## src/rtl/uart_rx_oversampled_pkg.sv

```systemverilog
// Shared UART receiver definitions: FSM encoding, default frame parameters, counter sizing.
package uart_rx_oversampled_pkg;

  localparam int unsigned DefDbit       = 8;
  localparam int unsigned DefSbTick     = 16;
  localparam int unsigned DefOversample = 16;

  typedef enum logic [2:0] {
    StIdle  = 3'd0,
    StStart = 3'd1,
    StData  = 3'd2,
    StStop  = 3'd3,
    StBreak = 3'd4
  } rx_state_e;

  // The s counter is shared by the bit and stop phases, so it must cover the longer of the two.
  function automatic int unsigned cnt_width(input int unsigned a, input int unsigned b);
    int unsigned wa;
    int unsigned wb;
    wa = (a > 1) ? $clog2(a) : 1;
    wb = (b > 1) ? $clog2(b) : 1;
    return (wa > wb) ? wa : wb;
  endfunction

endpackage

```

## src/rtl/uart_rx_oversampled_if.sv

```systemverilog
// Receiver-to-consumer byte stream: held byte with valid/ready plus error pulses.
interface uart_rx_oversampled_if
  import uart_rx_oversampled_pkg::*;
#(
  parameter int unsigned DBIT = DefDbit
);

  logic [DBIT-1:0] dout;
  logic            dout_valid;
  logic            dout_ready;
  logic            frame_err;
  logic            overrun_err;

  modport master (
    output dout,
    output dout_valid,
    output frame_err,
    output overrun_err,
    input  dout_ready
  );

  modport slave (
    input  dout,
    input  dout_valid,
    input  frame_err,
    input  overrun_err,
    output dout_ready
  );

endinterface

```

## src/rtl/uart_rx_oversampled_sync.sv

```systemverilog
// Two-flop synchronizer for the asynchronous serial line; resets to the idle (high) level.
module rx_sync_2ff (
  input  logic clk,
  input  logic reset,
  input  logic d,
  output logic q
);

  logic [1:0] ff_q;

  always_ff @(posedge clk) begin
    if (reset) begin
      ff_q <= 2'b11;
    end else begin
      ff_q <= {ff_q[0], d};
    end
  end

  assign q = ff_q[1];

endmodule

```

## src/rtl/uart_rx_oversampled.sv

```systemverilog
// Oversampled UART receiver: mid-bit sampling FSM feeding a one-entry valid/ready holding register.
module uart_rx_oversampled
  import uart_rx_oversampled_pkg::*;
#(
  parameter int unsigned DBIT       = DefDbit,
  parameter int unsigned SB_TICK    = DefSbTick,
  parameter int unsigned OVERSAMPLE = DefOversample
) (
  input  logic                  clk,
  input  logic                  reset,
  input  logic                  rx,
  input  logic                  s_tick,
  uart_rx_oversampled_if.master out
);

  localparam int unsigned SW = cnt_width(OVERSAMPLE, SB_TICK);
  localparam int unsigned NW = (DBIT > 1) ? $clog2(DBIT) : 1;

  localparam logic [SW-1:0] SHalf = SW'(OVERSAMPLE / 2 - 1);
  localparam logic [SW-1:0] SFull = SW'(OVERSAMPLE - 1);
  localparam logic [SW-1:0] SStop = SW'(SB_TICK - 1);
  localparam logic [NW-1:0] NLast = NW'(DBIT - 1);

  logic rx_s;

  rx_sync_2ff u_rx_sync (
    .clk   (clk),
    .reset (reset),
    .d     (rx),
    .q     (rx_s)
  );

  rx_state_e       state_q, state_d;
  logic [SW-1:0]   s_q, s_d;
  logic [NW-1:0]   n_q, n_d;
  logic [DBIT-1:0] shreg_q, shreg_d;
  logic            byte_done;
  logic            stop_bad;

  logic [DBIT-1:0] dout_q;
  logic            valid_q;
  logic            frame_err_q;
  logic            overrun_err_q;

  always_ff @(posedge clk) begin
    if (reset) begin
      state_q <= StIdle;
      s_q     <= '0;
      n_q     <= '0;
      shreg_q <= '0;
    end else begin
      state_q <= state_d;
      s_q     <= s_d;
      n_q     <= n_d;
      shreg_q <= shreg_d;
    end
  end

  always_comb begin
    state_d   = state_q;
    s_d       = s_q;
    n_d       = n_q;
    shreg_d   = shreg_q;
    byte_done = 1'b0;
    stop_bad  = 1'b0;
    case (state_q)
      // Start detection runs every clock so the falling edge is not missed between ticks.
      StIdle: begin
        if (!rx_s) begin
          state_d = StStart;
          s_d     = '0;
        end
      end
      StStart: begin
        if (s_tick) begin
          if (s_q == SHalf) begin
            if (!rx_s) begin
              state_d = StData;
              s_d     = '0;
              n_d     = '0;
            end else begin
              state_d = StIdle;
            end
          end else begin
            s_d = s_q + 1'b1;
          end
        end
      end
      StData: begin
        if (s_tick) begin
          if (s_q == SFull) begin
            s_d     = '0;
            shreg_d = {rx_s, shreg_q[DBIT-1:1]};
            if (n_q == NLast) begin
              state_d = StStop;
            end else begin
              n_d = n_q + 1'b1;
            end
          end else begin
            s_d = s_q + 1'b1;
          end
        end
      end
      StStop: begin
        if (s_tick) begin
          if (s_q == SStop) begin
            if (rx_s) begin
              byte_done = 1'b1;
              state_d   = StIdle;
            end else begin
              stop_bad = 1'b1;
              state_d  = StBreak;
            end
          end else begin
            s_d = s_q + 1'b1;
          end
        end
      end
      // A line held low after a bad stop bit must go high before a new start is accepted.
      StBreak: begin
        if (rx_s) begin
          state_d = StIdle;
        end
      end
      default: begin
        state_d = StIdle;
      end
    endcase
  end

  always_ff @(posedge clk) begin
    if (reset) begin
      dout_q        <= '0;
      valid_q       <= 1'b0;
      frame_err_q   <= 1'b0;
      overrun_err_q <= 1'b0;
    end else begin
      frame_err_q   <= stop_bad;
      overrun_err_q <= 1'b0;
      if (byte_done) begin
        if (!valid_q || out.dout_ready) begin
          dout_q  <= shreg_q;
          valid_q <= 1'b1;
        end else begin
          overrun_err_q <= 1'b1;
        end
      end else if (valid_q && out.dout_ready) begin
        valid_q <= 1'b0;
      end
    end
  end

  assign out.dout        = dout_q;
  assign out.dout_valid  = valid_q;
  assign out.frame_err   = frame_err_q;
  assign out.overrun_err = overrun_err_q;

endmodule

```

## src/flat_wrapper.sv

```systemverilog
// flat-port wrapper written by rule: the top's interface ports become plain ports
module uart_rx_oversampled_flat import uart_rx_oversampled_pkg::*;
#(
  parameter int unsigned DBIT       = DefDbit,
  parameter int unsigned SB_TICK    = DefSbTick,
  parameter int unsigned OVERSAMPLE = DefOversample
)
  (clk, reset, rx, s_tick, out_dout, out_dout_valid, out_frame_err, out_overrun_err, out_dout_ready);
  uart_rx_oversampled_if #(.DBIT(DBIT)) out_i ();
  input  logic clk;
  input  logic reset;
  input  logic rx;
  input  logic s_tick;
  output wire logic [$bits(out_i.dout)-1:0] out_dout;
  output wire logic [$bits(out_i.dout_valid)-1:0] out_dout_valid;
  output wire logic [$bits(out_i.frame_err)-1:0] out_frame_err;
  output wire logic [$bits(out_i.overrun_err)-1:0] out_overrun_err;
  input wire logic [$bits(out_i.dout_ready)-1:0] out_dout_ready;
  assign out_dout = out_i.dout;
  assign out_dout_valid = out_i.dout_valid;
  assign out_frame_err = out_i.frame_err;
  assign out_overrun_err = out_i.overrun_err;
  assign out_i.dout_ready = out_dout_ready;
  uart_rx_oversampled #(.DBIT(DBIT), .SB_TICK(SB_TICK), .OVERSAMPLE(OVERSAMPLE)) u_core (.clk(clk), .reset(reset), .rx(rx), .s_tick(s_tick), .out(out_i));
endmodule
```

## config.mk

```make
export PLATFORM = ihp-sg13g2
export DESIGN_NAME = uart_rx_oversampled_flat
export DESIGN_NICKNAME = d
export VERILOG_FILES = /design/src/rtl/uart_rx_oversampled_pkg.sv /design/src/rtl/uart_rx_oversampled_if.sv /design/src/rtl/uart_rx_oversampled_sync.sv /design/src/rtl/uart_rx_oversampled.sv /design/src/flat_wrapper.sv
export SDC_FILE = /design/constraint.sdc
export NUM_CORES = 1
export LEC_CHECK = 0
export ABC_AREA = 1
export BUFFER_PORTS_ARGS = -buffer_cell sg13g2_buf_2
export CAP_MARGIN = 20
export CORE_AREA = 22 22 96 99
export CTS_CLUSTER_DIAMETER = 60
export DETAILED_ROUTE_END_ITERATION = 12
export DIE_AREA = 0 0 118 121
export PLACE_DENSITY = 0.77
export REMOVE_ABC_BUFFERS = 1
export SLEW_MARGIN = 15
export SYNTH_ARGS = -nofsm -noshare
export SYNTH_HDL_FRONTEND = slang
export SYNTH_HIERARCHICAL = 1
export SYNTH_SLANG_ARGS = --single-unit
```

## constraint.sdc

```tcl
create_clock -name clk -period 1.15 [get_ports clk]
set_input_delay 0.1725 -clock clk [delete_from_list [all_inputs] [get_ports clk]]
set_output_delay 0.1725 -clock clk [all_outputs]
set_load 0.005 [all_outputs]
```

; After elaboration in Yosys (flattened, before gate mapping)
; Index checks and enable logic that the tools add are counted.
[word_totals]
register_bits = 31
inputBits = 5
output_inout_bits = 11
elab_cells = 86
[classes]
addsub = 2
n_eq_ne = 20
n_mux = 36
bitwise = 4
n_reduce_logical = 15
[ops]
columns = op, count
row1 = $mux 3, 16
row2 = $mux 4, 7
row3 = $ne 2x2->1 const B, 9
row4 = $pmux 4 s4, 1
row5 = $pmux 3 s5, 1
row6 = $mux 1, 9
row7 = $reduce_and 9->1, 1
row8 = $ne 2x1->1 const B, 4
row9 = $reduce_and 7->1, 1
row10 = $eq 3x2->1 const B, 2
row11 = $eq 3x3->1 const B, 2
row12 = $pmux 3 s2, 1
row13 = $reduce_and 5->1, 1
row14 = $add 4x1->4 const B, 1
row15 = $eq 4x3->1 const B, 1
row16 = $eq 4x4->1 const B, 1
row17 = $not 1->1, 4
row18 = $reduce_and 2->1, 2
row19 = $reduce_bool 2->1, 2
row20 = $reduce_bool 4->1, 1
row21 = $reduce_or 4->1, 1
row22 = $add 3x1->3 const B, 1
row23 = $eq 3x1->1 const B, 1
row24 = $logic_not 3->1, 1
row25 = other kinds (6), 6

; Longest topological paths before layout
; Gate-level depths: netlist of run 1.
[logic_depth]
ltp_word = 6
depth_mapped = 9
depth_no_buf = 9

; Hierarchy
; The synthesis of run 1 kept the hierarchy.
[modules_own_cells]
columns = module, n_inst, cells_per_inst, area_per_inst_um2, seq_area_each_um2
row1 = uart_rx_oversampled, 1, 204, 2917.6, 1420.7
row2 = rx_sync_2ff, 1, 8, 152.4, 98.0

; Least setup slack after synthesis of run 1
; OpenSTA, ideal clock, no wires.
[synth_path]
kind = reg-to-reg
from = register u_core.s_q[0]
to = register u_core.dout_q[6] (netlist: u_core/out.dout[6])
setup_time_ns = 0.121
t_arrival_ns = 0.839
required_time_ns = 1.029
path_slack_ns = 0.190
stages_incl_launch_ff = 8
path_buffers = 2
period_less_slack_ns = 0.960
path_cell_list = dfrbpq_1 > nand3_1 > nor3_2 > nand3_1 > buf_4 > buf_16 > nor2b_1 > nor2_1
[synth_via]
elab_chain_cells = 5
[synth_lines]
columns = item, line
row1 = "start, declared", uart_rx_oversampled.sv:34  ; logic [SW-1:0] s_q, s_d;
row2 = "start signal, assigned", uart_rx_oversampled.sv:48  ; s_q <= '0;
row3 = "start signal, assigned", uart_rx_oversampled.sv:53  ; s_q <= s_d;
row4 = $eq 4x4->1, uart_rx_oversampled.sv:106  ; if (s_q == SStop) begin
row5 = $mux 1, uart_rx_oversampled.sv:106
row6 = $mux 1, uart_rx_oversampled.sv:105  ; if (s_tick) begin
row7 = $mux 1, uart_rx_oversampled.sv:66  ; case (state_q)
row8 = $reduce_and 2->1 (no source line), n/a
row9 = "end signal, assigned", uart_rx_oversampled.sv:142  ; dout_q <= shreg_q;
row10 = "end, declared", uart_rx_oversampled.sv:40  ; logic [DBIT-1:0] dout_q;
; Every way passes these cells.
; A chain may end at the register's enable or synchronous reset.

; Worst setup path after layout of run 1
[layout_path]
from = register u_core.state_q[2]
to = register u_core.shreg_q[0]
[layout_via]
elab_chain_cells = 2
[layout_lines]
columns = item, line
row1 = "start, declared", uart_rx_oversampled.sv:33  ; rx_state_e state_q, state_d;
row2 = "start signal, assigned", uart_rx_oversampled.sv:47  ; state_q <= StIdle;
row3 = "start signal, assigned", uart_rx_oversampled.sv:52  ; state_q <= state_d;
row4 = $eq 3x2->1, uart_rx_oversampled.sv:66
row5 = $reduce_and 3->1 (no source line), n/a
row6 = "end signal, assigned", uart_rx_oversampled.sv:55  ; shreg_q <= shreg_d;
row7 = "end, declared", uart_rx_oversampled.sv:36  ; logic [DBIT-1:0] shreg_q, shreg_d;
; Every way passes these cells.

==> impl_metrics.ini, run 1 <==
[outcome]
status = finished, final reports clean

[cells_and_area]
final_nets = 279
stdcell_count = 273
antenna_cells = 0
final_util_pct = 63.8
drive_gt1_share_pct = 19.0
area_growth_pct = 16.2

[logic_synthesis]
muxShareOfSynthArea_pct = 0
synth_area_mm2 = 0.00307
synthCells = 212
synth_seq_cells = 31
synth_xor_area_share_pct = 0.946
synth-simple-area-share_pct = 29.6
synth_compound_area_share_pct = 10.9
synthDistinctLibCells = 23
synth_comb_area_leader = simple AND/OR/NAND/NOR gates
ys_seq_area_share_pct = 49.5
avgSynthCellArea_um2 = 14.5
ys_warn_count = 5

[timing]
post-route-period-util_pct = 94.4
worstMarginPinSlew_ps = 217
maxSlewViolCount = 0
tns_ps = 0
fmax_mhz = 921
finalSetupViolCount = 0
hold_viol_final = 0
fin_skew_ps = 7.99
min_period_ps = 1090
drv_fanout = 0
slew_headroom_pct = 91.4

[placed_design]
dp.final_hpwl_mm = 3.56
place.gp.congestion = 0.501
port_buffers = 15
dpl.cell_count = 261

[worst_setup_path]
criticalPathCategory = flip-flop to flip-flop
arrival_ps = 1180
cp-end-kind = flip-flop
cp-start-kind = flip-flop
cp.required_ps = 1240
critPathMaxFanout = 8

[routing]
remaining_drc_errors = 0
vias = 1458
dr_wl_metal4_um = 168
drt-total-wl_mm = 4.77
dr.max_layer_used = Metal4
route.antenna.remaining_nets = 0
dr_wl_metal3_mm = 2.01
wire_per_inst_um = 17.5
via_per_inst = 5.34
drtIter0Drc = 88
wl_metal2_mm = 2.59
dr.pass1.iters = 4

[clock_network]
htree_levels = 3
cts_num_sinks = 31
cts_made_buffers = 9
cts_tree = built
root_buffer = buf_4
hold_buffers = 0
cts.path.max_buffers = 2
cts.reportedPaths.clkPinSlew_ps = 40
clkLatencyLatePin_ps = 220

[global_route]
grt_max_degree = 9
grt_pass1_wl_mm = 7.68
antenna_found_initial = 0
grtUsageTotal_pct = 4.98
grt_pass1_vias = 1361
gr-total-overflow = 0

[power]
cellLeakagePower_nw = 137
p_int_mw = 2.04
power_mw = 2.68
p_comb_share_pct = 19.4
swShare_pct = 23.7
power.density_mw_per_mm2 = 752
p_switching_mw = 0.636
ir_drop_mv = 9.30
pwr-share-seq_pct = 60.3
clockPowerShare_pct = 20.3

[hold_path]
hp-class = input port to flip-flop

[die]
start_util_pct = 54.9
taps = 0
fp.dieH_um = 121
die_w_um = 118
ios = 16
fp.dieArea_mm2 = 0.0143
coreArea_mm2 = 0.00559
rows = 20

[run]
max-cap-violations = 0
cells by family (layout without fill, tap and decap cells):
logic type,count (synthesis),after routing
buffers and inverters,31,63
other,2,31
flip-flops,31,31
AND/OR/NAND/NOR,109,109
AO/OA/AOI/OAI,37,37
XOR/XNOR,2,2
what timing repair did:
item / 4_1_cts / 5_1_grt
setup endpoints to repair: 0 / 12
resized for setup: 0 / 12
endpoints found under the hold margin: 0 / 0
setup buffers: 0 / 2
cell type report:
type	count	area [µm²]
tie cells	31	225
clock buffers	9	131
multi-input cells	148	1290
fillers	310	2020
clock inverters	1	5.44
repair buffers	28	238
flip-flops and latches	31	1530
inverters	25	151
routing by layer:
| metal | vias up | GRT usage, % |
|---|---|---|
| Metal3 | 39 | 7.60 |
| Metal4 | 0 | 0 |
| Metal2 | 632 | 13.1 |
| Metal5 | - | 0 |
| Metal1 | 787 | - |
cells in the mapped netlist, drive strengths merged:
cell type	count	area [µm²]
a21oi	20	181
buf	6	112
dfrbpq	31	1520
inv	25	151
nand2	50	377
nand2b	3	27.2
nand3	15	136
nor2	22	171
nor2b	13	122
nor3	6	76.2
o21ai	17	154
tiehi	2	14.5
xnor2	1	14.5
xor2	1	14.5
power by group through the flow:
stage	clock (mW)	sequential, mW	combinational [mW]
floorplan	0	1.61	0.388
global placement	0	1.62	0.472
detailed placement	0	1.62	0.479
CTS	0.564	1.61	0.482
global route	0.607	1.62	0.584
finish	0.545	1.62	0.520
flip-flops by register name, summed over array words and instances, names as in the netlist:
signal and cells:
u_core/n_q 3, u_core/s_q 4, u_core/out.dout 8, u_core/out.dout_valid 1, u_core/out.frame_err 1, u_core/state_q 3, u_core/shreg_q 8, u_core/out.overrun_err 1
u_core/u_rx_sync/ff_q 2
per-stage QoR:
stage / cell area, µm² / hold slack (ps) / worst slack [ps]
2_1_floorplan: 3170 / 225 / 22.7
3_3_place_gp: 3390 / 259 / 93.8
3_5_place_dp: 3390 / 263 / 57.7
4_1_cts: 3520 / 99.5 / 41.0
5_1_grt: 3570 / 86.7 / -3.99
6_report: 3570 / 106 / 64.3
placed cells by master, fill, tap and decap left out, types with 2 or more instances in the layout:
cell | netlist | routed
dfrbpq_2 | 0 | 4
inv_2 | 2 | 2
buf_2 | 0 | 19
nand2_1 | 46 | 43
a21oi_1 | 20 | 20
nand2b_1 | 3 | 3
nor3_2 | 3 | 3
nand3_1 | 15 | 15
nand2_2 | 4 | 7
inv_1 | 21 | 22
buf_1 | 2 | 9
buf_4 | 2 | 9
dfrbpq_1 | 31 | 27
nor2b_1 | 12 | 12
o21ai_1 | 17 | 17
inv_4 | 2 | 2
nor2_2 | 3 | 5
nor3_1 | 3 | 3
tiehi | 2 | 31
nor2_1 | 19 | 17
worst paths after layout:
| check | endpoint | cells past startpoint | slack (ps) | from |
|---|---|---|---|---|
| setup reg to reg | u_core/shreg_q[0] | 8 | 60 | u_core/state_q[2] |
| setup / recovery | u_core/shreg_q[0] | 8 | 60 | u_core/state_q[2] |
| hold reg to reg | u_core/u_rx_sync/ff_q[1] | 2 | 280 | u_core/u_rx_sync/ff_q[0] |
| hold / removal | u_core/u_rx_sync/ff_q[0] | 3 | 110 | rx |
critical path: stages, from the launching register on:
cell,delay [ps]
dfrbpq_2,220
inv_4,40
nand2_2,100
nor2_2,120
buf_1,100
nand2_2,50
buf_1,150
o21ai_1,120
a21oi_1,50
Note: power is estimated with default switching activity, not from simulation.
==> inputs of run 2 (changes only) <==
- RECOVER_POWER: not set -> 25
==> run 2 against run 1 <==
First-iteration DRC count increased by 11%. Cell count is the same. Clock skew about the same. Die area did not move. Sequential share of layout area increased by 0.20 points. Utilization shrank 0.29 points. Wire length is 0.10% higher. Sequential cell count unchanged. Non-clock buffer count is the same. Critical path depth is the same.
==> impl_metrics.ini, run 2 (synthesis results as in run 1) <==
[routing]
route.antenna.remaining_nets = 0
drt-total-wl_mm = 4.78
remaining_drc_errors = 0
wl_metal2_mm = 2.56
drtIter0Drc = 98
wire_per_inst_um = 17.5
dr.pass1.iters = 4
vias = 1466
dr_wl_metal3_mm = 2.03
via_per_inst = 5.37
dr_wl_metal4_um = 186

[clock_network]
root_buffer = buf_4
htree_levels = 3
cts_tree = built
clkLatencyLatePin_ps = 220
cts.reportedPaths.clkPinSlew_ps = 40
cts_made_buffers = 9
cts_num_sinks = 31
cts.path.max_buffers = 2
hold_buffers = 0

[die]
ios = 16
fp.dieH_um = 121
taps = 0
start_util_pct = 54.9
coreArea_mm2 = 0.00559
die_w_um = 118
rows = 20
fp.dieArea_mm2 = 0.0143

[timing]
fmax_mhz = 916
drv_fanout = 0
post-route-period-util_pct = 95.0
finalSetupViolCount = 0
min_period_ps = 1090
tns_ps = 0
hold_viol_final = 0
setup_ws_ps = 57.8
worstMarginPinSlew_ps = 219
maxSlewViolCount = 0
fin_skew_ps = 7.66
slew_headroom_pct = 91.3

[worst_setup_path]
worst_path_max_delay_cell = dfrbpq_2
cp.required_ps = 1240
crit_start = u_core/state_q[2]
critPathMaxFanout = 8
rr_worst_depth = 8
crit_buf_inv = 3
path_cells = inv_4 > nand2_2 > nor2_2 > buf_1 > nand2_2 > buf_1 > o21ai_1 > a21oi_1
crit_family = buffers and inverters
crit_end = u_core/shreg_q[0]
criticalPathCategory = flip-flop to flip-flop
reg2reg_slack_ps = 60
path_depth = 8
critPathMaxStageDelay_ps = 220
rr_startpoint = u_core/state_q[2]
cp-start-kind = flip-flop
cp-end-kind = flip-flop
regToRegEndpoint = u_core/shreg_q[0]
arrival_ps = 1180

[placed_design]
port_buffers = 15
dp.final_hpwl_mm = 3.56
place.gp.congestion = 0.501
place_area_mm2 = 0.00339
place_ws_ps = 57.7

[global_route]
grt_pass1_wl_mm = 7.68
antenna_found_initial = 0
grtUsageTotal_pct = 4.98
grt_max_degree = 9
grt_pass1_vias = 1361
gr-total-overflow = 0

[cells_and_area]
final_common_cell = nand2_1
final_cell_mix = nand2_1, tiehi, dfrbpq_1
final_util_pct = 63.5
drive_gt1_share_pct = 15.8
postLayoutCellArea_mm2 = 0.00355
antenna_cells = 0
area_growth_pct = 15.7
final_nets = 279

[power]
power.density_mw_per_mm2 = 756
pwr-share-seq_pct = 60.3
p_int_mw = 2.04
p_comb_share_pct = 19.4
ir_drop_mv = 9.29
p_switching_mw = 0.641
clockPowerShare_pct = 20.3
swShare_pct = 23.9
cellLeakagePower_nw = 136

[run]
max-cap-violations = 0

[outcome]
status = finished, final reports clean

[hold_path]
hp-class = input port to flip-flop
[run 2: cell count changes in the layout (fill, tap and decap cells not counted)]
| cell | change |
|---|---|
| buf_1 | +8 |
| buf_2 | -8 |
| inv_1 | +1 |
| inv_2 | -1 |
[run 2: timing repair]
action                                  4_1_cts  5_1_grt
setup buffers                                 0        2
endpoints found under the setup margin        0       12
gates resized for setup                       0       12
[run 2: power groups by stage]
| stage | combinational [mW] | clock (mW) | sequential [mW] |
|---|---|---|---|
| after global placement | 0.472 | 0 | 1.62 |
| after detailed placement | 0.479 | 0 | 1.62 |
| after floorplan | 0.388 | 0 | 1.61 |
| final | 0.522 | 0.545 | 1.62 |
| after global routing | 0.583 | 0.607 | 1.62 |
| after CTS | 0.482 | 0.564 | 1.61 |
[run 2: cell type report]
type	instances	area, µm²
Clock inverter	1	5.44
Timing Repair Buffer	28	223
Fill cell	315	2040
Inverter	25	149
Clock buffer	9	131
Sequential cell	31	1530
Multi-Input combinational cell	148	1290
Tie cell	31	225
[run 2: worst min-delay path by stage]
stage	start	end	slack [ps]	cells after the start
global route	rx	u_core/u_rx_sync/ff_q[0]	90	3
floorplan	reset	u_core/n_q[0]	230	1
detailed placement	u_core/u_rx_sync/ff_q[0]	u_core/u_rx_sync/ff_q[1]	260	2
CTS	rx	u_core/u_rx_sync/ff_q[0]	100	3
global placement	u_core/u_rx_sync/ff_q[0]	u_core/u_rx_sync/ff_q[1]	260	2
finish	rx	u_core/u_rx_sync/ff_q[0]	110	3
[run 2: layer usage]
metal	global-route usage (%)	part of all wire [%]	vias up
Metal1	-	-	786
Metal5	0	0	-
Metal4	0	3.9	0
Metal3	7.60	42	37
Metal2	13.1	54	643
[run 2: worst register-to-register path, stage delays in order, from the launching register on]
cell      delay [ps]
dfrbpq_2         220
inv_4             40
nand2_2          100
nor2_2           120
buf_1            100
nand2_2           50
buf_1            150
o21ai_1          120
a21oi_1           50
[run 2: per-stage QoR]
stage                     cells  power (mW)  hold WS, ps
final                       273        2.68          105
after global routing        273        2.81         86.8
after CTS                   271        2.65         99.5
after detailed placement    261        2.10          263
after global placement      261        2.09          259
after floorplan             235        2.00          225
==> inputs of run 3 (changes only) <==
- ABC_CLOCK_PERIOD_IN_PS: not set -> 1150
- CORE_AREA: 22 22 96 99 -> 22 22 130 90
- DIE_AREA: 0 0 118 121 -> 0 0 152 112
- PLACE_DENSITY: 0.77 -> 0.62
==> run 3 against run 2 <==
Final area up 0.92%. Register-to-register slack better by 30 ps. Wire length about the same. Combinational power increased by 3%. Utilization fell by 12 points. Largest power group unchanged.
==> impl_metrics.ini, run 3 (synthesis results as in run 1) <==
[clock_network]
hold_buffers = 0
cts_made_buffers = 9
cts.reportedPaths.clkPinSlew_ps = 40
cts_num_sinks = 31
htree_levels = 3
root_buffer = buf_4
clkLatencyLatePin_ps = 220
cts_tree = built
cts.path.max_buffers = 2

[die]
die_w_um = 152
rows = 17
ios = 16
fp.dieH_um = 112
fp.dieArea_mm2 = 0.0170
coreArea_mm2 = 0.00691
taps = 0
start_util_pct = 44.4

[power]
ir_drop_mv = 4.97
cellLeakagePower_nw = 218
power.density_mw_per_mm2 = 752
power_mw = 2.70

[worst_setup_path]
criticalPathCategory = flip-flop to flip-flop
worst_path_max_delay_cell = dfrbpq_2
path_cells = inv_4 > nand2_2 > nor3_1 > nand3_1 > buf_1 > nor2b_1 > nor2_1
critPathMaxFanout = 8
critPathMaxStageDelay_ps = 230
cp-start-kind = flip-flop
cp-end-kind = flip-flop
cp.required_ps = 1250
crit_family = simple AND/OR/NAND/NOR gates
crit_buf_inv = 2
arrival_ps = 1160

[timing]
tns_ps = 0
finalSetupViolCount = 0
post-route-period-util_pct = 92.1
worstMarginPinSlew_ps = 192
slew_headroom_pct = 92.3
setup_ws_ps = 91.0
hold_viol_final = 0
drv_fanout = 0
fmax_mhz = 944
maxSlewViolCount = 0
min_period_ps = 1060
fin_skew_ps = 5.56

[cells_and_area]
n_fill_cell = 418
drive_gt1_share_pct = 13.6
final_common_cell = nand2_1
multi_input_area_mm2 = 0.00128
antenna_cells = 0
final_util_pct = 51.9
postLayoutCellArea_mm2 = 0.00358
final_cell_mix = nand2_1, tiehi, dfrbpq_1
area_growth_pct = 16.7
final_nets = 285
ff_latch_area_mm2 = 0.00153

[routing]
route.antenna.remaining_nets = 0
dr_wl_metal3_mm = 2.47
dr.max_layer_used = Metal4
drtIter0Drc = 60
wire_per_inst_um = 17.1
dr.pass1.iters = 4
wl_metal2_mm = 2.25
remaining_drc_errors = 0
via_per_inst = 5.09
dr_wl_metal4_um = 69
drt-total-wl_mm = 4.78
vias = 1421

[global_route]
grt_pass1_vias = 1424
grt_max_degree = 9
grt_pass1_wl_mm = 8.02
gr-total-overflow = 0
grtUsageTotal_pct = 4.27
antenna_found_initial = 0

[placed_design]
dp.final_hpwl_mm = 3.71
place_ws_ps = 31.8
place.gp.congestion = 0.487
port_buffers = 15
place_area_mm2 = 0.00341

[run]
max-cap-violations = 0

[hold_path]
hp-class = input port to flip-flop

[outcome]
status = finished, final reports clean
==> run 3: cell types whose count changed in the layout (fill, tap and decap cells not counted), sizes merged <==
| cell | previous run | this run |
|---|---|---|
| buf | 37 | 43 |
==> run 3: metrics by stage <==
step	std cells	hold slack (ps)
floorplan	235	225
global placement	264	262
detailed placement	264	265
CTS	274	96.9
global route	279	72.9
finish	279	104
==> run 3: routing by layer <==
layer | GRT usage, % | vias up
Metal4 | 0 | 0
Metal1 | - | 806
Metal2 | 9.26 | 596
Metal5 | 0 | -
Metal3 | 7.96 | 19
==> run 3: area by class of cell <==
cell class,count,share of cell area [%]
clock buffers,9,3.65
clock inverters,1,0.152
flip-flops and latches,31,42.6
repair buffers,34,7.54
tie cells,31,6.28
multi-input cells,148,35.6
inverters,25,4.15
==> run 3: worst register-to-register path, stage delays in order, from the launching register on <==
cell      delay, ps
dfrbpq_2        230
inv_4            50
nand2_2          90
nor3_1          100
nand3_1         150
buf_1           160
nor2b_1         100
nor2_1           60
==> run 3: power by group <==
group / switching (mW) / internal, mW
combinational: 0.322 / 0.216
clock: 0.257 / 0.288
sequential: 0.0547 / 1.56
total: 0.634 / 2.06
==> run 3: path summary, 6_finish.rpt <==
kind	start	to	cells past startpoint	slack, ps
worst min register to register	u_core/u_rx_sync/ff_q[0]	u_core/u_rx_sync/ff_q[1]	2	270
worst max-delay path	u_core/state_q[2]	u_core/out.dout[1]	7	90
worst min-delay path	rx	u_core/u_rx_sync/ff_q[0]	3	100
worst max register to register	u_core/state_q[2]	u_core/out.dout[1]	7	90
==> run 3: what timing repair did <==
action,CTS,global route
gates resized for setup,0,7
endpoints found under the setup margin,0,22
setup buffers,0,5
